This run uses the ASAP7 PDK with modified .lib files. The gates' delay, capacitance and power values were changed, so the results differ from those of the original ASAP7. The other PDK files (.lef, .gds, wire RC) are unchanged.

[src/rtl/fp_pkg.sv]
// Shared fixed-point helpers: FSM state type and saturating two's-complement add.
package fp_pkg;

  // Widest operand the helpers support; callers sign-extend into this width.
  localparam int unsigned FpMaxW = 64;

  typedef enum logic [0:0] {StAcc, StDone} fp_state_e;

  // Largest value representable in an n-bit signed word, sign-extended to FpMaxW.
  function automatic logic signed [FpMaxW-1:0] sat_max(input int unsigned n);
    logic signed [FpMaxW-1:0] one;
    one = FpMaxW'(1);
    return (one <<< (n - 1)) - one;
  endfunction

  // Smallest value representable in an n-bit signed word, sign-extended to FpMaxW.
  function automatic logic signed [FpMaxW-1:0] sat_min(input int unsigned n);
    return ~sat_max(n);
  endfunction

  // Saturating add of two n-bit values already sign-extended to FpMaxW (n < FpMaxW).
  // Returns {ovf, sum}; sum is clamped to the n-bit rails, sign-extended.
  function automatic logic [FpMaxW:0] fp_sat_add(input logic signed [FpMaxW-1:0] a,
                                                 input logic signed [FpMaxW-1:0] b,
                                                 input int unsigned n);
    logic signed [FpMaxW:0]   s;
    logic signed [FpMaxW:0]   hi;
    logic signed [FpMaxW:0]   lo;
    logic signed [FpMaxW-1:0] mx;
    logic signed [FpMaxW-1:0] mn;
    mx = sat_max(n);
    mn = sat_min(n);
    s  = {a[FpMaxW-1], a} + {b[FpMaxW-1], b};
    hi = {mx[FpMaxW-1], mx};
    lo = {mn[FpMaxW-1], mn};
    if (s > hi) begin
      return {1'b1, mx};
    end else if (s < lo) begin
      return {1'b1, mn};
    end else begin
      return {1'b0, s[FpMaxW-1:0]};
    end
  endfunction

endpackage

[src/rtl/fp_accumulator_if.sv]
// Product input stream and sum output stream of the accumulator.
interface fp_accumulator_if #(
  parameter int unsigned n = 32
);
  logic         istream_val;
  logic         istream_rdy;
  logic [n-1:0] istream_msg;
  logic         ostream_val;
  logic         ostream_rdy;
  logic [n-1:0] ostream_msg;
  logic         ostream_ovf;

  // Producer of products / consumer of sums.
  modport master (
    output istream_val, istream_msg, ostream_rdy,
    input  istream_rdy, ostream_val, ostream_msg, ostream_ovf
  );

  // The accumulator itself.
  modport slave (
    input  istream_val, istream_msg, ostream_rdy,
    output istream_rdy, ostream_val, ostream_msg, ostream_ovf
  );
endinterface

[src/rtl/fp_sat_adder.sv]
// Combinational n-bit signed saturating adder (n must be below fp_pkg::FpMaxW).
module fp_sat_adder #(
  parameter int unsigned n = 32
) (
  input  logic signed [n-1:0] a,
  input  logic signed [n-1:0] b,
  output logic signed [n-1:0] sum,
  output logic                ovf
);
  import fp_pkg::*;

  logic signed [FpMaxW-1:0] a_ext;
  logic signed [FpMaxW-1:0] b_ext;
  logic        [FpMaxW:0]   res;
  logic                     unused_hi;

  // Widen, add with clamping, then narrow; upper bits only carry the sign extension.
  always_comb begin
    a_ext     = FpMaxW'(a);
    b_ext     = FpMaxW'(b);
    res       = fp_sat_add(a_ext, b_ext, n);
    sum       = res[n-1:0];
    ovf       = res[FpMaxW];
    unused_hi = ^res[FpMaxW-1:n];
  end

endmodule

[src/rtl/fp_accumulator.sv]
// Sums groups of L signed fixed-point products with saturation; one sum per group.
module fp_accumulator #(
  parameter int unsigned n = 32,
  parameter int unsigned d = 16,
  parameter int unsigned L = 8
) (
  input logic              clk,
  input logic              reset,
  input logic              clear,
  fp_accumulator_if.slave  s
);
  import fp_pkg::*;

  localparam int unsigned cw = $clog2(L + 1);

  fp_state_e            state_q, state_d;
  logic signed [n-1:0]  acc_q, acc_d;
  logic        [cw-1:0] count_q, count_d;
  logic                 ovf_q, ovf_d;

  logic signed [n-1:0]  base;
  logic signed [n-1:0]  add_sum;
  logic                 add_ovf;
  logic                 in_rdy;
  logic                 in_xfer;

  // Fraction position does not affect addition; kept only for documentation.
  logic [31:0] unused_frac;
  assign unused_frac = d;

  // First element of a group starts from zero rather than the previous sum.
  assign base = (count_q == '0) ? '0 : acc_q;

  fp_sat_adder #(
    .n (n)
  ) u_adder (
    .a   (base),
    .b   (s.istream_msg),
    .sum (add_sum),
    .ovf (add_ovf)
  );

  // State register.
  always_ff @(posedge clk or negedge reset) begin
    if (!reset) begin
      state_q <= StAcc;
      acc_q   <= '0;
      count_q <= '0;
      ovf_q   <= 1'b0;
    end else begin
      state_q <= state_d;
      acc_q   <= acc_d;
      count_q <= count_d;
      ovf_q   <= ovf_d;
    end
  end

  // Next-state: clear aborts, sum hand-off, and product accumulation.
  always_comb begin
    state_d = state_q;
    acc_d   = acc_q;
    count_d = count_q;
    ovf_d   = ovf_q;
    in_xfer = s.istream_val && in_rdy;
    if (clear) begin
      state_d = StAcc;
      acc_d   = '0;
      count_d = '0;
      ovf_d   = 1'b0;
    end else begin
      if (state_q == StDone && s.ostream_rdy) begin
        state_d = StAcc;
        acc_d   = '0;
        ovf_d   = 1'b0;
      end
      // A product arriving as the sum leaves becomes element 1 of the next group.
      if (in_xfer) begin
        acc_d = add_sum;
        ovf_d = (count_q == '0) ? add_ovf : (ovf_q | add_ovf);
        if (count_q == cw'(L - 1)) begin
          count_d = '0;
          state_d = StDone;
        end else begin
          count_d = count_q + cw'(1);
          state_d = StAcc;
        end
      end
    end
  end

  // Output decode; ready in DONE follows the consumer for zero-bubble streaming.
  always_comb begin
    in_rdy        = !clear && (state_q == StAcc || s.ostream_rdy);
    s.istream_rdy = in_rdy;
    s.ostream_val = (state_q == StDone);
    s.ostream_msg = acc_q;
    s.ostream_ovf = ovf_q;
  end

endmodule

[src/flat_wrapper.sv]
// flat-port wrapper written by rule: the top's interface ports become plain ports
module fp_accumulator_flat import fp_pkg::*;
#(
  parameter int unsigned n = 32,
  parameter int unsigned d = 16,
  parameter int unsigned L = 8
)
  (clk, reset, clear, s_istream_val, s_istream_msg, s_ostream_rdy, s_istream_rdy, s_ostream_val, s_ostream_msg, s_ostream_ovf);
  fp_accumulator_if #(.n(n)) s_i ();
  input logic clk;
  input logic reset;
  input logic clear;
  input wire logic [$bits(s_i.istream_val)-1:0] s_istream_val;
  input wire logic [$bits(s_i.istream_msg)-1:0] s_istream_msg;
  input wire logic [$bits(s_i.ostream_rdy)-1:0] s_ostream_rdy;
  output wire logic [$bits(s_i.istream_rdy)-1:0] s_istream_rdy;
  output wire logic [$bits(s_i.ostream_val)-1:0] s_ostream_val;
  output wire logic [$bits(s_i.ostream_msg)-1:0] s_ostream_msg;
  output wire logic [$bits(s_i.ostream_ovf)-1:0] s_ostream_ovf;
  assign s_i.istream_val = s_istream_val;
  assign s_i.istream_msg = s_istream_msg;
  assign s_i.ostream_rdy = s_ostream_rdy;
  assign s_istream_rdy = s_i.istream_rdy;
  assign s_ostream_val = s_i.ostream_val;
  assign s_ostream_msg = s_i.ostream_msg;
  assign s_ostream_ovf = s_i.ostream_ovf;
  fp_accumulator #(.n(n), .d(d), .L(L)) u_core (.clk(clk), .reset(reset), .clear(clear), .s(s_i));
endmodule
[config.mk]
export PLATFORM = asap7
export DESIGN_NAME = fp_accumulator_flat
export DESIGN_NICKNAME = d
export VERILOG_FILES = /design/src/rtl/fp_pkg.sv /design/src/rtl/fp_accumulator_if.sv /design/src/rtl/fp_sat_adder.sv /design/src/rtl/fp_accumulator.sv /design/src/flat_wrapper.sv
export SDC_FILE = /design/constraint.sdc
export NUM_CORES = 1
export LEC_CHECK = 0
export BUFFER_PORTS_ARGS = -buffer_cell BUFx2_ASAP7_75t_R
export CAP_MARGIN = 20
export CORE_MARGIN = 1.2
export CORE_UTILIZATION = 59
export CORNER = TC
export CTS_CLUSTER_SIZE = 8
export DETAILED_ROUTE_END_ITERATION = 10
export GPL_ROUTABILITY_DRIVEN = 0
export PLACE_DENSITY = 0.83
export SYNTH_ARGS = -nofsm -noshare
export SYNTH_HDL_FRONTEND = slang
export SYNTH_SLANG_ARGS = --single-unit
export TC_NLDM_LIB_FILES = /design/modified/asap7sc7p5t_AO_RVT_TT_nldm_211120.lib /design/modified/asap7sc7p5t_INVBUF_RVT_TT_nldm_220122.lib /design/modified/asap7sc7p5t_OA_RVT_TT_nldm_211120.lib /design/modified/asap7sc7p5t_SIMPLE_RVT_TT_nldm_211120.lib /design/modified/asap7sc7p5t_SEQ_RVT_TT_nldm_220123.lib
[constraint.sdc]
# times in ps, capacitances in fF
create_clock -name clk -period 470 [get_ports clk]
set_clock_uncertainty 5 [all_clocks]
set_input_delay 23.5 -clock clk [delete_from_list [all_inputs] [get_ports clk]]
set_output_delay 23.5 -clock clk [all_outputs]
set_load 2 [all_outputs]
[asap7_excerpts/config.mk]
# Some lines of asap7/config.mk
# A value set with ?= is a default, which the design's own settings replace.
export DONT_USE_CELLS          = *x1p*_ASAP7* *xp*_ASAP7*
export DONT_USE_CELLS          += SDF* ICG*
export PLACE_DENSITY ?= 0.60
export MIN_ROUTING_LAYER       ?= M2
export MIN_CLK_ROUTING_LAYER   ?= M4
export MAX_ROUTING_LAYER       ?= M7
[asap7_excerpts/tech.lef]
# Some lines of asap7/lef/asap7_tech_1x_201209.lef
LAYER M2
  TYPE ROUTING ;
  DIRECTION HORIZONTAL ;
  WIDTH 0.018 ;
  PITCH 0.045 0.036 ;
END M2
LAYER M3
  TYPE ROUTING ;
  DIRECTION VERTICAL ;
  PITCH 0.036 ;
  WIDTH 0.018 ;
END M3
LAYER M4
  TYPE ROUTING ;
  DIRECTION HORIZONTAL ;
  PITCH 0.048 ;
  WIDTH 0.024 ;
END M4
LAYER M5
  TYPE ROUTING ;
  DIRECTION VERTICAL ;
  PITCH 0.048 ;
  WIDTH 0.024 ;
END M5
LAYER M6
  TYPE ROUTING ;
  DIRECTION HORIZONTAL ;
  PITCH 0.064 ;
  WIDTH 0.032 ;
END M6
LAYER M7
  TYPE ROUTING ;
  DIRECTION VERTICAL ;
  PITCH 0.064 ;
  WIDTH 0.032 ;
  TYPE ROUTING ;
  DIRECTION VERTICAL ;
END M7
# Some lines of asap7/lef/asap7sc7p5t_28_R_1x_220121a.lef
SITE asap7sc7p5t
  CLASS CORE ;
  SIZE 0.054 BY 0.270 ;
END asap7sc7p5t
[asap7_excerpts/setRC.tcl]
# Some lines of asap7/setRC.tcl
# kohm/um and fF/um, for estimates until the routed wires are extracted.
set_layer_rc -layer M2 -resistance 4.62311E-02 -capacitance 1.84542E-01
set_layer_rc -layer M3 -resistance 3.63251E-02 -capacitance 1.53955E-01
set_layer_rc -layer M4 -resistance 2.03083E-02 -capacitance 1.89434E-01
set_layer_rc -layer M5 -resistance 1.93005E-02 -capacitance 1.71593E-01
set_layer_rc -layer M6 -resistance 1.18619E-02 -capacitance 1.76146E-01
set_layer_rc -layer M7 -resistance 1.25311E-02 -capacitance 1.47030E-01
set_wire_rc -signal -resistance 3.23151E-02 -capacitance 1.73323E-01
set_wire_rc -clock -resistance 5.13971E-02 -capacitance 1.44549E-01
[asap7_excerpts/modified/cells.lib]
/* modified .lib: these are not the original PDK's values */
/* Excerpt of the modified library that the flow read. Cells: for some kinds of gate, the type with
   the most instances after synthesis of the first run. It also covers part of the worst setup path
   after synthesis of the first run. Some of that path's arcs have their delay table, with only the
   index points near the path's slews and loads. Where several tables fit an arc's edges, the
   slowest sets its delay; tables that set no delay on this path are left out. The other tables are
   samples, cut to their first index points. Units and nominal conditions, the same in each file,
   are given once. Other cells, attributes and tables are omitted. */
/* /design/modified/asap7sc7p5t_AO_RVT_TT_nldm_211120.lib (modified) */
library (asap7sc7p5t_AO_RVT_TT_nldm_211120) {
  delay_model : table_lookup;
  capacitive_load_unit (1,ff);
  leakage_power_unit : "1pW";
  time_unit : "1ps";
  voltage_unit : "1V";
  nom_voltage : 0.7;
  lu_table_template (delay_template_7x7_x1) {
    variable_1 : input_net_transition;
    variable_2 : total_output_net_capacitance;
  }
  cell (AO21x1_ASAP7_75t_R) {
    area : 0.08748;
    leakage_power () {
      value : 80.0798;
    }
    pin (Y) {
      direction : output;
      function : "(A1 * A2) + (B)";
      timing () {
        related_pin : "A2";
        timing_sense : positive_unate;
        timing_type : combinational;
        cell_fall (delay_template_7x7_x1) {
          index_1 ("5, 10, 20");
          index_2 ("0.72, 1.44, 2.88");
          values ( \
            "15.3084, 17.7518, 21.9881", \
            "16.4599, 18.9062, 23.0583", \
            "18.9043, 21.3438, 25.57" \
          );
        }
      }
    }
    pin (A1) {
      direction : input;
      capacitance : 0.405898;
    }
    pin (A2) {
      direction : input;
      capacitance : 0.416115;
    }
    pin (B) {
      direction : input;
      capacitance : 0.416638;
    }
  }
}
/* /design/modified/asap7sc7p5t_INVBUF_RVT_TT_nldm_220122.lib (modified) */
library (asap7sc7p5t_INVBUF_RVT_TT_nldm_211120) {
  lu_table_template (delay_template_7x7_x1) {
    variable_1 : input_net_transition;
    variable_2 : total_output_net_capacitance;
  }
  power_lut_template (power_template_7x7_x1) {
    variable_1 : input_transition_time;
    variable_2 : total_output_net_capacitance;
  }
  cell (BUFx2_ASAP7_75t_R) {
    area : 0.0729;
    leakage_power () {
      value : 107.777;
    }
    pin (Y) {
      direction : output;
      function : "A";
      timing () {
        related_pin : "A";
        timing_sense : positive_unate;
        timing_type : combinational;
        cell_fall (delay_template_7x7_x1) {
          index_1 ("5, 10");
          index_2 ("1.44, 2.88");
          values ( \
            "14.4058, 16.7838", \
            "15.7204, 18.1153" \
          );
        }
      }
      internal_power () {
        related_pin : "A";
        rise_power (power_template_7x7_x1) {
          index_1 ("5, 10");
          index_2 ("1.44, 2.88, 5.76");
          values ( \
            "0.163365, 0.171178, 0.178232", \
            "0.159939, 0.167103, 0.175092" \
          );
        }
      }
    }
    pin (A) {
      direction : input;
      capacitance : 0.390024;
    }
  }
  cell (INVx1_ASAP7_75t_R) {
    area : 0.04374;
    leakage_power () {
      value : 35.8112;
    }
    pin (Y) {
      direction : output;
      function : "!A";
      timing () {
        related_pin : "A";
        timing_sense : negative_unate;
        timing_type : combinational;
        cell_rise (delay_template_7x7_x1) {
          index_1 ("5, 10, 20");
          index_2 ("0.72, 1.44, 2.88");
          values ( \
            "6.42365, 9.15236, 14.4852", \
            "8.0904, 10.8028, 16.101", \
            "10.7817, 14.1998, 19.6831" \
          );
        }
      }
    }
    pin (A) {
      direction : input;
      capacitance : 0.607529;
    }
  }
}
/* /design/modified/asap7sc7p5t_OA_RVT_TT_nldm_211120.lib (modified) */
library (asap7sc7p5t_OA_RVT_TT_nldm_211120) {
  lu_table_template (delay_template_7x7_x1) {
    variable_1 : input_net_transition;
    variable_2 : total_output_net_capacitance;
  }
  cell (OA21x2_ASAP7_75t_R) {
    area : 0.10206;
    leakage_power () {
      value : 126.254;
    }
    pin (Y) {
      direction : output;
      function : "(A1 * B) + (A2 * B)";
    }
    pin (A1) {
      direction : input;
      capacitance : 0.449294;
    }
    pin (A2) {
      direction : input;
      capacitance : 0.473762;
    }
    pin (B) {
      direction : input;
      capacitance : 0.46385;
    }
  }
  cell (OAI21x1_ASAP7_75t_R) {
    area : 0.11664;
    pin (Y) {
      direction : output;
      function : "(!A1 * !A2) + (!B)";
      timing () {
        related_pin : "A2";
        timing_sense : negative_unate;
        timing_type : combinational;
        cell_rise (delay_template_7x7_x1) {
          index_1 ("10, 20");
          index_2 ("0.72, 1.44");
          values ( \
            "11.4571, 14.2442", \
            "13.8751, 16.8645" \
          );
        }
      }
    }
    pin (A1) {
      direction : input;
      capacitance : 0.901044;
    }
    pin (A2) {
      direction : input;
      capacitance : 0.771523;
    }
    pin (B) {
      direction : input;
      capacitance : 1.01306;
    }
  }
}
/* /design/modified/asap7sc7p5t_SIMPLE_RVT_TT_nldm_211120.lib (modified) */
library (asap7sc7p5t_SIMPLE_RVT_TT_nldm_211120) {
  lu_table_template (delay_template_7x7_x1) {
    variable_1 : input_net_transition;
    variable_2 : total_output_net_capacitance;
  }
  power_lut_template (power_template_7x7_x1) {
    variable_1 : input_transition_time;
    variable_2 : total_output_net_capacitance;
  }
  cell (AND2x2_ASAP7_75t_R) {
    area : 0.08748;
    leakage_power () {
      value : 137.803;
    }
    pin (Y) {
      direction : output;
      function : "(A * B)";
    }
    pin (A) {
      direction : input;
      capacitance : 0.338328;
    }
    pin (B) {
      direction : input;
      capacitance : 0.368425;
    }
  }
  cell (AND4x2_ASAP7_75t_R) {
    area : 0.11664;
    pin (Y) {
      direction : output;
      function : "(A * B * C * D)";
      timing () {
        related_pin : "B";
        timing_sense : positive_unate;
        timing_type : combinational;
        cell_fall (delay_template_7x7_x1) {
          index_1 ("20, 40, 80");
          index_2 ("2.88, 5.76, 11.52");
          values ( \
            "15.5913, 18.725, 24.5805", \
            "19.4301, 22.5945, 28.4567", \
            "24.6491, 27.9209, 33.8336" \
          );
        }
      }
    }
    pin (A) {
      direction : input;
      capacitance : 0.415871;
    }
    pin (B) {
      direction : input;
      capacitance : 0.385808;
    }
    pin (C) {
      direction : input;
      capacitance : 0.384078;
    }
    pin (D) {
      direction : input;
      capacitance : 0.396071;
    }
  }
  cell (FAx1_ASAP7_75t_R) {
    area : 0.20412;
    pin (CON) {
      direction : output;
      function : "(!A * !B) + (!A * !CI) + (!B * !CI)";
    }
    pin (SN) {
      direction : output;
      function : "(A * B * !CI) + (A * !B * CI) + (!A * B * CI) + (!A * !B * !CI)";
      timing () {
        related_pin : "CI";
        timing_sense : positive_unate;
        timing_type : combinational;
        when : "(!A * B)";
        cell_fall (delay_template_7x7_x1) {
          index_1 ("5, 10");
          index_2 ("0.72, 1.44, 2.88");
          values ( \
            "25.354, 34.8422, 53.4958", \
            "26.2351, 35.7544, 54.5124" \
          );
        }
      }
    }
    pin (A) {
      direction : input;
      capacitance : 1.77215;
    }
    pin (B) {
      direction : input;
      capacitance : 1.93681;
    }
    pin (CI) {
      direction : input;
      capacitance : 1.44963;
    }
  }
  cell (MAJx2_ASAP7_75t_R) {
    area : 0.13122;
    leakage_power () {
      value : 125.85;
    }
    pin (Y) {
      direction : output;
      function : "(A * B) + (A * C) + (B * C)";
    }
    pin (A) {
      direction : input;
      capacitance : 0.579689;
    }
    pin (B) {
      direction : input;
      capacitance : 1.09388;
    }
    pin (C) {
      direction : input;
      capacitance : 0.93024;
    }
  }
  cell (NAND2x1_ASAP7_75t_R) {
    area : 0.08748;
    leakage_power () {
      value : 50.1795;
    }
    pin (Y) {
      direction : output;
      function : "(!A) + (!B)";
      timing () {
        related_pin : "B";
        timing_sense : negative_unate;
        timing_type : combinational;
        cell_rise (delay_template_7x7_x1) {
          index_1 ("10, 20, 40, 80");
          index_2 ("0.72, 1.44");
          values ( \
            "10.3652, 13.432", \
            "13.5746, 17.1155", \
            "18.1314, 22.9625", \
            "24.6358, 31.3104" \
          );
        }
      }
    }
    pin (A) {
      direction : input;
      capacitance : 0.821852;
    }
    pin (B) {
      direction : input;
      capacitance : 0.821975;
    }
  }
  cell (NOR2x1_ASAP7_75t_R) {
    area : 0.08748;
    leakage_power () {
      value : 45.1345;
    }
    pin (Y) {
      direction : output;
      function : "(!A * !B)";
      timing () {
        related_pin : "A";
        timing_sense : negative_unate;
        timing_type : combinational;
        cell_rise (delay_template_7x7_x1) {
          index_1 ("5, 10, 20");
          index_2 ("0.72, 1.44, 2.88");
          values ( \
            "5.50771, 7.17269, 10.4527", \
            "6.40001, 8.07812, 11.3752", \
            "7.81672, 9.68403, 12.9988" \
          );
        }
      }
    }
    pin (A) {
      direction : input;
      capacitance : 0.911238;
    }
    pin (B) {
      direction : input;
      capacitance : 0.925634;
    }
  }
  cell (OR3x1_ASAP7_75t_R) {
    area : 0.08748;
    leakage_power () {
      value : 43.4661;
    }
    pin (Y) {
      direction : output;
      function : "(A) + (B) + (C)";
      timing () {
        related_pin : "A";
        timing_sense : positive_unate;
        timing_type : combinational;
        cell_rise (delay_template_7x7_x1) {
          index_1 ("5, 10");
          index_2 ("0.72, 1.44");
          values ( \
            "7.98282, 9.819", \
            "8.98824, 10.8209" \
          );
        }
      }
    }
    pin (A) {
      direction : input;
      capacitance : 0.443632;
    }
    pin (B) {
      direction : input;
      capacitance : 0.414797;
    }
    pin (C) {
      direction : input;
      capacitance : 0.415011;
    }
  }
  cell (TIEHIx1_ASAP7_75t_R) {
    area : 0.04374;
    leakage_power () {
      value : 0.57871;
    }
    pin (H) {
      direction : output;
      function : "1";
    }
  }
  cell (XNOR2x2_ASAP7_75t_R) {
    area : 0.16038;
    leakage_power () {
      value : 186.864;
    }
    pin (Y) {
      direction : output;
      function : "(A * B) + (!A * !B)";
      timing () {
        related_pin : "A";
        timing_sense : positive_unate;
        timing_type : combinational;
        when : "B";
        cell_rise (delay_template_7x7_x1) {
          index_1 ("5, 10, 20");
          index_2 ("1.44, 2.88");
          values ( \
            "20.78, 24.287", \
            "21.8756, 25.3821", \
            "24.009, 27.5038" \
          );
        }
      }
      internal_power () {
        related_pin : "B";
        when : "!A";
        rise_power (power_template_7x7_x1) {
          index_1 ("5, 10, 20");
          index_2 ("1.44, 2.88");
          values ( \
            "0.401547, 0.407974", \
            "0.3983, 0.404461", \
            "0.39352, 0.39968" \
          );
        }
      }
    }
    pin (A) {
      direction : input;
      capacitance : 0.797577;
    }
    pin (B) {
      direction : input;
      capacitance : 0.771085;
    }
  }
}
/* /design/modified/asap7sc7p5t_SEQ_RVT_TT_nldm_220123.lib (modified) */
library (asap7sc7p5t_SEQ_RVT_TT_nldm_220123) {
  lu_table_template (delay_template_7x7) {
    variable_1 : input_net_transition;
    variable_2 : total_output_net_capacitance;
  }
  power_lut_template (passive_power_template_7x1) {
    variable_1 : input_transition_time;
  }
  cell (DFFASRHQNx1_ASAP7_75t_R) {
    area : 0.37908;
    leakage_power () {
      value : 213.531;
    }
    pin (QN) {
      direction : output;
      function : "IQN";
      timing () {
        related_pin : "CLK";
        timing_sense : non_unate;
        timing_type : rising_edge;
        cell_fall (delay_template_7x7) {
          index_1 ("5, 10, 20");
          index_2 ("2.88, 5.76");
          values ( \
            "39.6575, 47.5807", \
            "40.6778, 48.601", \
            "42.6607, 50.5852" \
          );
        }
      }
    }
    pin (CLK) {
      direction : input;
      capacitance : 0.370319;
      internal_power () {
        when : "(!D * !RESETN * !SETN * !QN)";
        rise_power (passive_power_template_7x1) {
          index_1 ("5, 10, 20");
          values ( \
            "0.216281, 0.213927, 0.209975" \
          );
        }
      }
    }
    pin (D) {
      direction : input;
      capacitance : 0.449343;
    }
    pin (RESETN) {
      direction : input;
      capacitance : 0.591832;
    }
    pin (SETN) {
      direction : input;
      capacitance : 0.86356;
    }
    ff (IQN,IQNN) {
      clear : "!SETN";
      clocked_on : "CLK";
      next_state : "!D";
      preset : "!RESETN";
    }
  }
}
# results with the modified .lib
Yosys cells after proc, flatten, opt, wreduce, memory -nomap -nowiden:

Index checks and enable logic that the tools add are counted.

* reduce and logical (&&, ||, !) cells: 8
* equal/unequal tests: 1
* multiplexer cells: 16
* magnitude comparators: 2
* add/sub/neg operators: 2
* bitwise logic cells: 2

Operator list (count)
* $mux W65: 2
* $mux W32: 4
* $gt A65 B32 Y1 const B: 1
* $lt A65 B32 Y1 const B: 1
* $add A32 B32 Y33: 1
* $mux W4: 3
* $mux W1: 7
* $add A4 B1 Y4 const B: 1
* $eq A4 B3 Y1 const B: 1
* $logic_not A4 Y1: 1
* $logic_and A1 B1 Y1: 3
* $reduce_bool A3 Y1: 1
* $reduce_bool A2 Y1: 1
* $logic_not A1 Y1: 1
* $logic_or A1 B1 Y1: 1
* $not A1 Y1: 1
* $or A1 B1 Y1: 1

* output and inout bits: 35
* input port bits: 37
* bits in registers: 38
* logic and storage cells: 35

Longest topological paths before layout:

Gate-level depths: netlist of the first run.

* word-level depth: 10
* gate-level depth with buffers: 21
* depth with buffers taken out: 15

Modules after synthesis:

Synthesis of the first run repeated with hierarchy kept, for this count alone.

* cells, all modules: 519
* area, all modules: 65.785 um^2

Modules (own cells, without submodules)
* fp_sat_adder: seq. area each 0.000 um^2, instances 1, cells an instance 304, area an instance 34.234 um^2
* fp_accumulator: seq. area each 14.405 um^2, instances 1, cells an instance 215, area an instance 31.551 um^2

Worst setup path before layout of the first run:

Ideal clock, no wire load.

* path kind: register to register
* start: register u_core.count_q[1]
* end: register u_core.acc_q[24], in the netlist u_core.s.ostream_msg[24]
* data required time: 454.3 ps
* setup slack: 47.5 ps
* library setup time: 10.7 ps
* path buffers: 7
* data arrival time: 406.8 ps
* cell stages (with the launch flop): 21
* period minus slack after synthesis: 422.5 ps
* path through: DFFASRHQNx1 > AND4x2 > BUFx12f > BUFx3 > BUFx3 > OAI21x1 > AOI22x1 > AO22x1 > AO21x1 > AO22x1 > AO21x1 > AO21x1 > AO21x1 > BUFx2 > FAx1 > NAND2x1 > AND3x1 > BUFx2 > BUFx2 > AO221x1 > BUFx2

* cells in the longest elaborated chain, start to end: 8
* elaborated cells between the ends (all ways): 9
* classes of those cells: add/sub (1); order compare (2); mux (5); reduce/logical (1)

Ends and longest elaborated chain
* start, declared: line fp_accumulator.sv:18 `logic [cw-1:0] count_q, count_d;`
* start signal, assigned: line fp_accumulator.sv:53 `count_q <= count_d;`
* $logic_not A4 Y1 *: line fp_accumulator.sv:32 `assign base = (count_q == '0) ? '0 : acc_q;`
* $mux W32 *: line fp_accumulator.sv:32
* $add A32 B32 Y33 *: line fp_pkg.sv:33 `s = {a[FpMaxW-1], a} + {b[FpMaxW-1], b};`
* $lt A65 B32 Y1: line fp_pkg.sv:38 `end else if (s < lo) begin`
* $mux W65: line fp_pkg.sv:38
* $mux W65 *: line fp_pkg.sv:36 `if (s > hi) begin`
* $mux W32 *: line fp_accumulator.sv:77 `if (in_xfer) begin`
* $mux W32 *: line fp_accumulator.sv:65 `if (clear) begin`
* end signal, assigned: line fp_accumulator.sv:47 `acc_q <= '0;`
* end signal, assigned: line fp_accumulator.sv:52 `acc_q <= acc_d;`
* end, declared: line fp_accumulator.sv:17 `logic signed [n-1:0] acc_q, acc_d;`

Mark *: on every way between the ends. The rest lies on a longest branch, timed or not.
A chain may end at the register's enable or synchronous reset.

Final worst setup path of the first run:

* start: register u_core.count_q[1]
* end: register u_core.acc_q[7], in the netlist u_core.s.ostream_msg[7]

The elaborated chain is that of the path after synthesis.

The excerpt's cells in the synthesized netlist of the first run:

Instances and area
* INVx1: count 57, total area 2.493 um^2
* BUFx2: count 51, total area 3.718 um^2
* DFFASRHQNx1: count 38, total area 14.405 um^2
* XNOR2x2: count 38, total area 6.094 um^2
* AND2x2: count 38, total area 3.324 um^2
* AO21x1: count 34, total area 2.974 um^2
* OA21x2: count 29, total area 2.960 um^2
* NOR2x1: count 22, total area 1.925 um^2
* OR3x1: count 20, total area 1.750 um^2
* OAI21x1: count 16, total area 1.866 um^2
* MAJx2: count 13, total area 1.706 um^2
* NAND2x1: count 10, total area 0.875 um^2
* FAx1: count 2, total area 0.408 um^2
* AND4x2: count 1, total area 0.117 um^2
* TIEHIx1: count 1, total area 0.044 um^2
* types not in the excerpt (25): count 153, total area 19.902 um^2
* all cells: count 523, total area 64.560 um^2

Slew, load and delay along the worst setup path after synthesis of the first run:

Ideal clock, no wire load.

* path kind: register to register
* clock arrival at the launching flip-flop: 0.0 ps

Arcs
* DFFASRHQNx1: pins CLK -> QN, edges rise -> fall, input transition 0.0 ps, fanout 6, output load 3.24 fF, arc delay 39.6 ps, arrival at the output 39.6 ps
* AND4x2: pins B -> Y, edges fall -> fall, input transition 23.9 ps, fanout 5, output load 3.85 fF, arc delay 17.4 ps, arrival at the output 57.0 ps
* BUFx12f: pins A -> Y, edges fall -> fall, input transition 10.4 ps, fanout 10, output load 5.98 fF, arc delay 14.3 ps, arrival at the output 71.3 ps
* BUFx3: pins A -> Y, edges fall -> fall, input transition 6.8 ps, fanout 10, output load 4.48 fF, arc delay 16.8 ps, arrival at the output 88.1 ps
* BUFx3: pins A -> Y, edges fall -> fall, input transition 11.5 ps, fanout 10, output load 6.24 fF, arc delay 19.8 ps, arrival at the output 108.0 ps
* OAI21x1: pins A2 -> Y, edges fall -> rise, input transition 14.5 ps, fanout 2, output load 1.25 fF, arc delay 14.6 ps, arrival at the output 122.6 ps
* AOI22x1: pins A2 -> Y, edges rise -> fall, input transition 20.1 ps, fanout 4, output load 1.37 fF, arc delay 11.9 ps, arrival at the output 134.5 ps
* AO22x1: pins B2 -> Y, edges fall -> fall, input transition 15.7 ps, fanout 4, output load 1.56 fF, arc delay 25.0 ps, arrival at the output 159.5 ps
* AO21x1: pins A2 -> Y, edges fall -> fall, input transition 13.6 ps, fanout 1, output load 0.30 fF, arc delay 15.9 ps, arrival at the output 175.4 ps
* AO22x1: pins A2 -> Y, edges fall -> fall, input transition 5.9 ps, fanout 1, output load 0.42 fF, arc delay 19.0 ps, arrival at the output 194.4 ps
* AO21x1: pins B -> Y, edges fall -> fall, input transition 7.6 ps, fanout 2, output load 1.03 fF, arc delay 18.4 ps, arrival at the output 212.8 ps
* AO21x1: pins B -> Y, edges fall -> fall, input transition 9.6 ps, fanout 2, output load 1.21 fF, arc delay 19.5 ps, arrival at the output 232.3 ps
* AO21x1: pins A2 -> Y, edges fall -> fall, input transition 10.5 ps, fanout 1, output load 0.39 fF, arc delay 15.5 ps, arrival at the output 247.8 ps
* BUFx2: pins A -> Y, edges fall -> fall, input transition 6.3 ps, fanout 1, output load 1.45 fF, arc delay 14.8 ps, arrival at the output 262.5 ps
* FAx1: pins CI -> SN, edges fall -> fall, input transition 7.6 ps, fanout 3, output load 1.63 fF, arc delay 37.7 ps, arrival at the output 300.3 ps
* NAND2x1: pins B -> Y, edges fall -> rise, input transition 28.6 ps, fanout 2, output load 0.79 fF, arc delay 15.9 ps, arrival at the output 316.2 ps
* AND3x1: pins C -> Y, edges rise -> rise, input transition 18.2 ps, fanout 4, output load 1.48 fF, arc delay 18.1 ps, arrival at the output 334.3 ps
* BUFx2: pins A -> Y, edges rise -> rise, input transition 11.7 ps, fanout 10, output load 3.82 fF, arc delay 19.3 ps, arrival at the output 353.7 ps
* BUFx2: pins A -> Y, edges rise -> rise, input transition 16.1 ps, fanout 10, output load 3.78 fF, arc delay 20.4 ps, arrival at the output 374.1 ps
* AO221x1: pins B1 -> Y, edges rise -> rise, input transition 16.0 ps, fanout 1, output load 0.39 fF, arc delay 20.0 ps, arrival at the output 394.1 ps
* BUFx2: pins A -> Y, edges rise -> rise, input transition 9.0 ps, fanout 1, output load 0.45 fF, arc delay 12.7 ps, arrival at the output 406.8 ps

* data arrival time: 406.8 ps
* data required time: 454.3 ps
* setup slack: 47.5 ps

# results with the modified .lib
==> results of run 1 <==
## synthesized netlist by cell type, types with 16 or more instances
library cell / n
BUFx2: 51
OR2x2: 19
NOR2x1: 22
AND3x1: 16
AO21x1: 34
OAI21x1: 16
AO221x1: 28
XNOR2x2: 38
AND2x2: 38
OA21x2: 29
DFFASRHQNx1: 38
INVx1: 57
OR3x1: 20
## final cells by class
| class | count | area share (%) |
|---|---|---|
| Clock buffer | 7 | 1.13 |
| Inverter | 59 | 3.69 |
| Multi-Input combinational cell | 368 | 60.8 |
| Sequential cell | 38 | 20.4 |
| Tap cell | 76 | 3.13 |
| Tie cell | 38 | 2.35 |
| Timing Repair Buffer | 81 | 8.57 |
## per-layer routing
layer | GRT usage [%] | routed length, microns
M2 | 21.6 | 479
M3 | 21.9 | 716
M4 | 2.14 | 130
M5 | 2.46 | 43
M6 | 0 | 0
M7 | 0 | 0
## where the power goes
group          total (uW)  internal [uW]  switching, uW
Clock                56.3           27.4           28.9
Sequential           80.0           68.9           11.1
Combinational         181           92.3           89.0
## per-stage QoR
step	cell area [sq um]	hold slack (ps)	setup slack [ps]
final	70.8	5.26	20.5
after detailed placement	69.8	30.2	32.0
after floorplan	66.2	6.01	47.5
after global placement	69.8	29.7	44.0
after global routing	70.8	6.33	9.89
after CTS	70.8	6.11	28.5
## cell families after synthesis
family	Yosys count	synth area share (%)
adder cells (fa/ha/maj)	15	3.27
buffers and inverters	116	11.0
AND/OR/NAND/NOR	142	20.3
flip-flops	38	22.3
AO/OA/AOI/OAI	155	29.1
other	1	0.0678
XOR/XNOR	56	14.0
## sequential cells by signal, summed over array words and instances, names as in the netlist
register,cells
u_core.s.ostream_val,1
u_core.s.ostream_ovf,1
u_core.count_q,4
u_core.s.ostream_msg,32
## worst max-delay path, delay by kind of cell, from the launching register on
family / cells / cell delay [ps]
compound gates: 6 / 126
xor+xnor: 1 / 29
fa+ha+maj: 1 / 43
buf+inv: 2 / 56
flops: 1 / 45
simple gates: 5 / 125
## timing repair
action	4_1_cts	5_1_grt
setup endpoints to repair	0	0
setup buffers	0	0
hold buffers	3	0
endpoints found under the hold margin	2	0
## path summary, 6_finish.rpt
path	endpoint	slack, ps	cells after the start
max	u_core.s.ostream_msg[7]$_DFFE_PN0P_	20	15
min reg2reg	u_core.s.ostream_ovf$_DFFE_PN0P_	30	1
min in group clk	u_core.s.ostream_val$_DFFE_PN0P_	12	4
min	u_core.s.ostream_msg[19]$_DFFE_PN0P_	5	1
max reg2reg	u_core.s.ostream_msg[7]$_DFFE_PN0P_	20	15
max in group asynchronous	u_core.count_q[0]$_DFFE_PN0P_	428	1
==> metrics.csv, run 1 <==
stage,metric,value,unit
run_status,status,"complete, no violations",
sta,unrepaired setup endpoints after global routing,false,
final_layout,Syn-to-layout area delta,9.64,%
final_layout,n_diodes,0,
global_routing,vias in the first global route,4744,
die,initial core utilization,60.7,%
critical_path,Setup crit end kind,register,
worst_hold_path,Hold WC Path Type,in2async,
final_layout,Filler cells,564,
synth,synth top area cells,"DFFASRHQNx1, XNOR2x2, AO221x1",
die,chip height,12.9,microns
final_layout,register area,14.4,sq um
placement,hpwl dp,1040,microns
sta,"Slew Viols, Final",0,
clock_tree,clock latency on the worst-skew pair,40,ps
sta,Final Hold Viols,0,
sta,actual slew at the worst max-slew pin,128,ps
die,Die Wd,12.9,microns
synth,Yosys top cell by area,DFFASRHQNx1,
critical_path,crit path DAT,473,ps
synth,register bit total from synthesis,38,
clock_tree,CTS buffer count,5,
clock_tree,Longest Clk Path Bufs,2,
final_layout,share of cells above drive strength 1,44.8,%
critical_path,Crit Path Class,reg2reg,
detailed_routing,DR vias,5017,
sta,fin crit share,95.6,%
sta,Fmax,2220,MHz
synth,mean post-synth cell area,0.123,sq um
synth,Mapped Area,64.6,sq um
die,IO Pins,72,
synth,Post-synth ARST share,100,%
critical_path,WP data required,493,ps
synth,Syn. warnings,1,
synth,Synth top area share,22.3,%
final_layout,"commonest cells after routing, fill and taps aside","BUFx2, INVx1",
final_layout,multi-input logic area,43.0,sq um
global_routing,GRT Total Usage,9.98,%
global_routing,gr ovfl total,0,
critical_path,"Slowest-stage cell, CP",AND4x2,
final_layout,"Cell Count, Final, Fillers Out",667,
critical_path,CP max stage delay,46,ps
power_and_ir_drop,leakage power,0.0395,uW
placement,Port Buffers,71,
synth,Synth Flop Type,DFFASRHQNx1,
placement,placed cell count,657,
power_and_ir_drop,Power Dens Cells,4490,nW/um^2
sta,setup TNS,0,ps
power_and_ir_drop,Power Total,318,uW
clock_tree,CTS tree,done,
sta,Slew Limit Headroom,60.0,%
critical_path,Worst Path Max Fanout,23,
final_layout,Layout Nets,630,
synth,Post-Syn Instances,523,
detailed_routing,Avg WL per Cell,2.05,microns
sta,final setup fails,0,
detailed_routing,antenna-violating nets left,0,
critical_path,Startpoint Class,register,
power_and_ir_drop,Peak supply drop,1.79,mV
critical_path,CP Cell Sequence,AND4x2 -> BUFx6f -> NOR2x1 -> XNOR2x2 -> NOR2x1 -> AO22x1 -> AO21x1 -> AO31x2 -> AO21x1 -> AO21x1 -> FAx1 -> NAND2x1 -> AND3x1 -> BUFx3 -> AO221x1,
detailed_routing,drt drc,0,
detailed_routing,TritonRoute pass-1 iters,4,
clock_tree,CTS sink count,38,
die,core area,106,sq um
synth,sequential share of the synthesized area,22.3,%
die,row cnt,38,
critical_path,Most Frequent Cell on Critical Path,AO21x1,
synth,count of different cell masters after synthesis,40,
clock_tree,CTS resizes,0,
global_routing,global-route wire length before repair,2200,microns
sta,Period minus WS final,450,ps
detailed_routing,Via density,7.52,
detailed_routing,Total Wirelength,1370,microns
clock_tree,H-tree levels,2,
die,die area,165,sq um
critical_path,Reg-to-Reg Start,u_core.count_q[1]$_DFFE_PN0P_,
detailed_routing,DRT iter0 DRCs,141,
final_layout,"commonest non-fill, non-tap cell in the layout",BUFx2,
job,max_cap viols,0,
clock_tree,root cell of the clock tree,BUFx2,
global_routing,pin count of the biggest net entering global routing,39,
final_layout,end-of-flow core utilization,66.5,%
clock_tree,clk slew on worst S/H paths,25,ps
critical_path,worst setup path start,u_core.count_q[1]$_DFFE_PN0P_,
Power figures use the tool's default switching activity.
==> run 2: changes to the inputs <==
--- a/config.mk
+++ b/config.mk
@@ -14,6 +14,7 @@
 export DETAILED_ROUTE_END_ITERATION = 10
 export GPL_ROUTABILITY_DRIVEN = 0
 export PLACE_DENSITY = 0.83
+export SETUP_SLACK_MARGIN = 50.0
 export SYNTH_ARGS = -nofsm -noshare
 export SYNTH_HDL_FRONTEND = slang
 export SYNTH_SLANG_ARGS = --single-unit
# results with the modified .lib
==> run 2 against run 1 <==
Against the previous run:
- global-route usage increased by 0.25 points
- worst setup slack gained 37 ps
- clock power down 17%
- highest routed layer unchanged
- total power decreased by 1.3%
- largest cell class unchanged
- non-clock buffer count is 7 higher
- critical path type unchanged
==> metrics.csv, run 2 (same netlist as run 1, synthesis figures left out) <==
stage,metric,value,unit,change
final_layout,max reg flops,32,,unchanged
power_and_ir_drop,P_sw,132,uW,+2.4%
global_routing,global-route wire length before repair,2230,microns,+1.7%
clock_tree,clock latency on the worst-skew pair,40,ps,about the same
clock_tree,CTS tree,done,,
die,row cnt,38,,unchanged
power_and_ir_drop,Logic pwr share,59.6,%,+2.5 points
power_and_ir_drop,Peak supply drop,1.74,mV,-2.6%
sta,final setup fails,0,,unchanged
clock_tree,H-tree levels,2,,unchanged
power_and_ir_drop,Power Dens Cells,4370,nW/um^2,-2.6%
critical_path,Worst Path Max Fanout,17,,-26%
job,max_cap viols,0,,unchanged
die,chip height,12.9,microns,unchanged
die,die area,165,sq um,unchanged
power_and_ir_drop,Seq pwr share,25.6,%,+0.4 points
die,initial core utilization,60.7,%,unchanged
detailed_routing,Total Wirelength,1420,microns,+3.4%
final_layout,"Cell Count, Final, Fillers Out",677,,+1.5%
clock_tree,clk slew on worst S/H paths,26,ps,about the same
sta,setup TNS,0,ps,unchanged
global_routing,vias in the first global route,4792,,+1.0%
power_and_ir_drop,Internal,182,uW,-3.8%
power_and_ir_drop,clock share of power,14.8,%,-2.9 points
clock_tree,CTS sink count,38,,unchanged
clock_tree,CTS buffer count,5,,unchanged
die,IO Pins,72,,unchanged
detailed_routing,Via density,7.53,,about the same
detailed_routing,DR WL M4,153,microns,+18%
run_status,status,"complete, no violations",,
sta,Final Hold Viols,0,,unchanged
final_layout,n_diodes,0,,unchanged
detailed_routing,Avg WL per Cell,2.09,microns,+1.8%
clock_tree,Longest Clk Path Bufs,2,,unchanged
final_layout,Syn-to-layout area delta,11.2,%,
sta,actual slew at the worst max-slew pin,126,ps,-2.43 ps
final_layout,"commonest non-fill, non-tap cell in the layout",BUFx2,,
detailed_routing,DRT iter0 DRCs,131,,-7.1%
detailed_routing,WL M3,736,microns,+2.8%
sta,Slew Limit Headroom,60.8,%,+0.76 points
critical_path,Worst R2R Setup Slack,58,ps,+37 ps
sta,unrepaired setup endpoints after global routing,false,,
critical_path,Setup crit end kind,register,,
placement,Port Buffers,71,,unchanged
sta,Fmax,2430,MHz,+9.1%
critical_path,Crit Path Class,reg2reg,,
power_and_ir_drop,Sw Share,42.1,%,+1.5 points
global_routing,pin count of the biggest net entering global routing,39,,unchanged
worst_hold_path,Hold WC Path Type,in2async,,
detailed_routing,antenna-violating nets left,0,,unchanged
die,Die Wd,12.9,microns,unchanged
final_layout,Layout Nets,639,,+1.4%
sta,"Slew Viols, Final",0,,unchanged
detailed_routing,DR vias,5096,,+1.6%
placement,hpwl dp,1060,microns,+2.0%
clock_tree,root cell of the clock tree,BUFx2,,
detailed_routing,M2 Routed Length,473,microns,-1.3%
placement,placed cell count,656,,-0.15%
critical_path,WP data required,495,ps,+2 ps
final_layout,"commonest cells after routing, fill and taps aside","BUFx2, INVx1",,
final_layout,share of cells above drive strength 1,45.8,%,+0.92 points
sta,fin crit share,87.7,%,-8.0 points
detailed_routing,drt drc,0,,unchanged
global_routing,gr ovfl total,0,,unchanged
global_routing,GRT Total Usage,10.2,%,+0.25 points
detailed_routing,TritonRoute pass-1 iters,4,,unchanged
sta,Period minus WS final,412,ps,-37.5 ps
critical_path,crit path DAT,437,ps,-36 ps
die,core area,106,sq um,unchanged
power_and_ir_drop,leakage power,0.0405,uW,+2.6%
critical_path,Startpoint Class,register,,
-- run 2: changes by cell type in the layout (fill, tap and decap cells not counted), sizes merged --
cell,before,now
BUF,88,95
INV,59,60
NOR2,22,23
AND4,5,6
-- run 2: critical path, stage by stage (launching register included) --
cell and delay, ps:
DFFASRHQNx1 44, AND4x2 34, BUFx3 26, OAI21x1 13, NAND2x1 19, AND3x1 17
AO31x2 18, AO21x1 21, AO31x2 23, AO21x1 19, AO21x1 21, FAx1 42
NAND2x1 22, AND3x4 24, BUFx4f 21, AND4x1 19, OR3x1 9
-- run 2: area by class of cell --
cell class	count	area [sq um]
clock inverters	1	0.0583
tie cells	38	1.66
flip-flops and latches	38	14.4
clock buffers	7	0.554
well taps	76	2.22
fillers	581	34.6
inverters	59	2.61
multi-input cells	370	43.4
repair buffers	88	6.88
-- run 2: worst paths after layout --
path                                                   from                                   end  cells after the start
max                           u_core.count_q[1]$_DFFE_PN0P_  u_core.s.ostream_msg[26]$_DFFE_PN0P_                     16
min                                                   reset  u_core.s.ostream_msg[19]$_DFFE_PN0P_                      1
max reg2reg                   u_core.count_q[1]$_DFFE_PN0P_  u_core.s.ostream_msg[26]$_DFFE_PN0P_                     16
min reg2reg                u_core.s.ostream_ovf$_DFFE_PN0P_      u_core.s.ostream_ovf$_DFFE_PN0P_                      1
max in group asynchronous                             reset  u_core.s.ostream_msg[31]$_DFFE_PN0P_                      1
min in group clk                              s_ostream_rdy      u_core.s.ostream_val$_DFFE_PN0P_                      4
-- run 2: per-stage QoR --
stage	power (uW)	hold WS [ps]	instance area, sq um	utilization (%)	worst slack (ps)
finish	314	4.55	71.8	67.5	58.0
global route	326	5.27	71.8	67.5	51.1
CTS	311	0.270	71.3	67.0	51.0
detailed placement	261	30.4	69.7	65.5	18.9
global placement	259	29.8	69.7	65.5	30.9
floorplan	237	6.01	66.2	-	50.4
-- run 2: metal layers --
metal	vias to the layer above	GRT usage, %	part of all wire [%]
M7	-	0	0
M6	0	0	0
M5	0	2.48	3.6
M4	58	2.17	11
M3	372	22.7	52
M2	2768	22.0	33
M1	1898	-	-
-- run 2: power by group through the flow --
stage                     clock network [uW]  logic [uW]  registers (uW)
after floorplan                            0         158            79.4
after global placement                     0         177            81.6
after detailed placement                   0         179            81.7
after CTS                               46.3         184            80.3
after global routing                    49.3         195            81.2
final                                   46.5         187            80.2
-- run 2: repair_timing --
| item | CTS | global route |
|---|---|---|
| pin swaps | 2 | 2 |
| setup buffers | 6 | 2 |
| endpoints found under the hold margin | 1 | 1 |
| resized for setup | 2 | 2 |
| setup endpoints to repair | 29 | 26 |
| cloned | 1 | 1 |
| hold buffers | 2 | 1 |
==> run 3: changes to the inputs <==
--- a/config.mk
+++ b/config.mk
@@ -7,6 +7,7 @@
 export LEC_CHECK = 0
 export BUFFER_PORTS_ARGS = -buffer_cell BUFx2_ASAP7_75t_R
 export CAP_MARGIN = 20
+export CORE_ASPECT_RATIO = 0.7
 export CORE_MARGIN = 1.2
 export CORE_UTILIZATION = 59
 export CORNER = TC
@@ -17,5 +18,7 @@
 export SETUP_SLACK_MARGIN = 50.0
 export SYNTH_ARGS = -nofsm -noshare
 export SYNTH_HDL_FRONTEND = slang
+export SYNTH_HIERARCHICAL = 1
+export SYNTH_MINIMUM_KEEP_SIZE = 0
 export SYNTH_SLANG_ARGS = --single-unit
 export TC_NLDM_LIB_FILES = /design/modified/asap7sc7p5t_AO_RVT_TT_nldm_211120.lib /design/modified/asap7sc7p5t_INVBUF_RVT_TT_nldm_220122.lib /design/modified/asap7sc7p5t_OA_RVT_TT_nldm_211120.lib /design/modified/asap7sc7p5t_SIMPLE_RVT_TT_nldm_211120.lib /design/modified/asap7sc7p5t_SEQ_RVT_TT_nldm_220123.lib
# results with the modified .lib
==> run 3 against run 2 <==
Against the previous run:
- via count shrank 0.27%
- register-to-register slack lost 37 ps
- die area grew 2.0%
- global-route usage grew 0.19 points
- combinational power shrank 12%
- clock-buffer cell count shrank 1
- first-iteration DRC count shrank 15%
- non-clock buffer count grew 13
- total power shrank 4.6%
- final area grew 0.59%
==> metrics.csv, run 3 <==
stage,metric,value,unit,change
run_status,status,"complete, no violations",,
critical_path,Startpoint Class,register,,
clock_tree,H-tree levels,2,,unchanged
job,max_cap viols,0,,unchanged
clock_tree,CTS tree,done,,
sta,setup TNS,0,ps,unchanged
synth,synth top area cells,"DFFASRHQNx1, XOR2x2, AND2x2",,
clock_tree,Longest Clk Path Bufs,2,,unchanged
placement,placement-stage worst setup slack,9.85,ps,-9.02 ps
final_layout,"commonest non-fill, non-tap cell in the layout",BUFx2,,
placement,Port Buffers,71,,unchanged
global_routing,global-route wire length before repair,2270,microns,+1.8%
detailed_routing,Via density,7.69,,+2.1%
synth,Syn. warnings,34,,+33
synth,Mapped Area,65.8,sq um,+1.9%
detailed_routing,drt drc,0,,unchanged
detailed_routing,Avg WL per Cell,2.22,microns,+6.0%
critical_path,crit path DAT,482,ps,+46 ps
synth,Post-Syn Instances,519,,-0.76%
sta,fin crit share,95.5,%,+7.8 points
final_layout,share of cells above drive strength 1,52.4,%,+6.7 points
global_routing,gr ovfl total,0,,unchanged
detailed_routing,antenna-violating nets left,0,,unchanged
sta,setup ws final,21.2,ps,-36.8 ps
final_layout,"Cell Count, Final, Fillers Out",661,,-2.4%
sta,unrepaired setup endpoints after global routing,true,,
critical_path,CP Cell Sequence,AND4x2 -> BUFx6f -> NOR2x2 -> OA211x2 -> AO221x1 -> OA21x2 -> AND2x4 -> AO211x2 -> AO221x1 -> AO221x2 -> AOI21x1 -> MAJx2 -> FAx1 -> OR2x2 -> NAND2x2 -> INVx2 -> OA211x2 -> AO21x1 -> OR2x2 -> AO32x1,,
sta,Final Hold Viols,0,,unchanged
sta,Fmax,2230,MHz,-8.2%
final_layout,Layout Nets,635,,-0.63%
global_routing,GRT Total Usage,10.4,%,+0.19 points
die,row cnt,32,,-16%
synth,mean post-synth cell area,0.127,sq um,+2.7%
detailed_routing,TritonRoute pass-1 iters,4,,unchanged
global_routing,vias in the first global route,4630,,-3.4%
sta,Period minus WS final,449,ps,+36.8 ps
clock_tree,CTS sink count,38,,unchanged
critical_path,Buf/Inv on CP,2,,unchanged
critical_path,"Slowest-stage cell, CP",OA211x2,,
clock_tree,CTS buffer count,5,,unchanged
worst_hold_path,Hold WC Path Type,in2async,,
synth,Post-synth ARST share,100,%,unchanged
detailed_routing,DR vias,5082,,-0.27%
critical_path,CP max stage delay,37,ps,-7 ps
critical_path,Setup crit end kind,register,,
power_and_ir_drop,leakage power,0.0439,uW,+8.3%
die,Die Wd,15.0,microns,+17%
sta,"Slew Viols, Final",0,,unchanged
critical_path,CP top delay family,compound AO/OA/AOI/OAI gates,,
clock_tree,clock latency on the worst-skew pair,43,ps,+3 ps
die,IO Pins,72,,unchanged
detailed_routing,DRT iter0 DRCs,111,,-15%
critical_path,WP data required,504,ps,+9 ps
power_and_ir_drop,Power Total,299,uW,-4.6%
detailed_routing,Total Wirelength,1470,microns,+3.5%
final_layout,max reg flops,32,,unchanged
final_layout,Syn-to-layout area delta,9.75,%,
power_and_ir_drop,Power Dens Cells,4140,nW/um^2,-5.1%
final_layout,n_diodes,0,,unchanged
synth,top-count cell post-synth,AND2x2,,
sta,actual slew at the worst max-slew pin,206,ps,+80.9 ps
final_layout,"commonest cells after routing, fill and taps aside","BUFx2, AND2x2, XOR2x2, INVx1, AO21x1",,
synth,sequential share of the synthesized area,21.9,%,-0.42 points
die,core area,108,sq um,+1.8%
placement,hpwl dp,1040,microns,-2.2%
critical_path,Worst Path Max Fanout,5,,-12
placement,placed cell count,629,,-4.1%
final_layout,Final Instance Area,72.2,sq um,+0.59%
die,chip height,11.2,microns,-13%
power_and_ir_drop,Peak supply drop,1.37,mV,-21%
critical_path,Crit Path Class,reg2reg,,
synth,Synth Flop Type,DFFASRHQNx1,,
clock_tree,clk slew on worst S/H paths,19,ps,-7 ps
synth,register bit total from synthesis,38,,unchanged
clock_tree,root cell of the clock tree,BUFx4,,
die,initial core utilization,60.8,%,+0.085 points
synth,Post-synth top cells,"AND2x2, XOR2x2, INVx1, AO21x1, NOR2x1",,
placement,placed inst area,67.9,sq um,-2.5%
sta,final setup fails,0,,unchanged
global_routing,pin count of the biggest net entering global routing,39,,unchanged
synth,Synth top area share,21.9,%,-0.42 points
die,die area,169,sq um,+2.0%
sta,Slew Limit Headroom,35.5,%,-25 points
synth,count of different cell masters after synthesis,43,,+7.5%
synth,Yosys top cell by area,DFFASRHQNx1,,
[run 3: path summary, 6_finish.rpt]
path                                                     from                                    to  slack [ps]  depth (start not counted)
worst min register to register  u_core/count_q[3]$_DFFE_PN0P_         u_core/count_q[3]$_DFFE_PN0P_          38                          2
worst max-delay path            u_core/count_q[1]$_DFFE_PN0P_  u_core/s.ostream_msg[30]$_DFFE_PN0P_          21                         20
max in group asynchronous                               reset  u_core/s.ostream_msg[27]$_DFFE_PN0P_         431                          1
worst min-delay path                                    reset  u_core/s.ostream_msg[12]$_DFFE_PN0P_           5                          1
min in group clk                                        clear         u_core/count_q[3]$_DFFE_PN0P_           7                          3
worst max register to register  u_core/count_q[1]$_DFFE_PN0P_  u_core/s.ostream_msg[30]$_DFFE_PN0P_          21                         20
[run 3: routing by layer]
metal | part of all wire [%] | track usage (%) | routed length [microns]
M3 | 46 | 20.5 | 675
M6 | 0 | 0 | 0
M2 | 39 | 25.7 | 576
M4 | 12 | 2.68 | 181
M7 | 0 | 0 | 0
M5 | 2.0 | 1.65 | 30
[run 3: where the power goes]
group / total [uW] / internal (uW) / switching (uW)
Clock: 66.4 / 33.9 / 32.5
Combinational: 164 / 89.9 / 74.3
Sequential: 68.6 / 61.7 / 6.95
[run 3: cells by family after synthesis]
group | count (synthesis) | synth area share, %
AND/OR/NAND/NOR | 145 | 19.9
AO/OA/AOI/OAI | 130 | 22.9
buffers and inverters | 115 | 14.3
XOR/XNOR | 58 | 14.2
flip-flops | 38 | 21.9
adder cells (fa/ha/maj) | 32 | 6.60
other | 1 | 0.0665
[run 3: final cells by class]
type / instances / area (sq um)
tap: 64 / 1.87
sequential: 38 / 14.4
multi-input combinational: 367 / 42.7
clock buffer: 6 / 0.831
tie: 38 / 1.66
fill: 558 / 36.0
inverter: 45 / 2.04
clock inverter: 2 / 0.146
timing repair buffer: 101 / 8.54
[run 3: worst register-to-register path, stage delays in order (launching register included)]
cell,delay [ps]
DFFASRHQNx1,35
AND4x2,25
BUFx6f,17
NOR2x2,9
OA211x2,37
AO221x1,25
OA21x2,23
AND2x4,11
AO211x2,19
AO221x1,24
AO221x2,32
AOI21x1,12
MAJx2,17
FAx1,30
OR2x2,18
NAND2x2,10
INVx2,7
OA211x2,33
AO21x1,17
OR2x2,13
AO32x1,24
[run 3: stage by stage]
| step | hold slack [ps] | util [%] |
|---|---|---|
| floorplan | 6.01 | - |
| global placement | 28.1 | 62.7 |
| detailed placement | 28.9 | 62.7 |
| CTS | 5.51 | 65.7 |
| global route | 5.35 | 66.7 |
| finish | 4.93 | 66.7 |
[run 3: what timing repair did]
action / in CTS / in global routing
setup buffers: 14 / 6
gates resized for setup: 16 / 13
hold buffers: 1 / 0
pin swaps: 11 / 13
setup endpoints to repair: 30 / 32
hold endpoints to repair: 1 / 0
gates cloned: 2 / 1
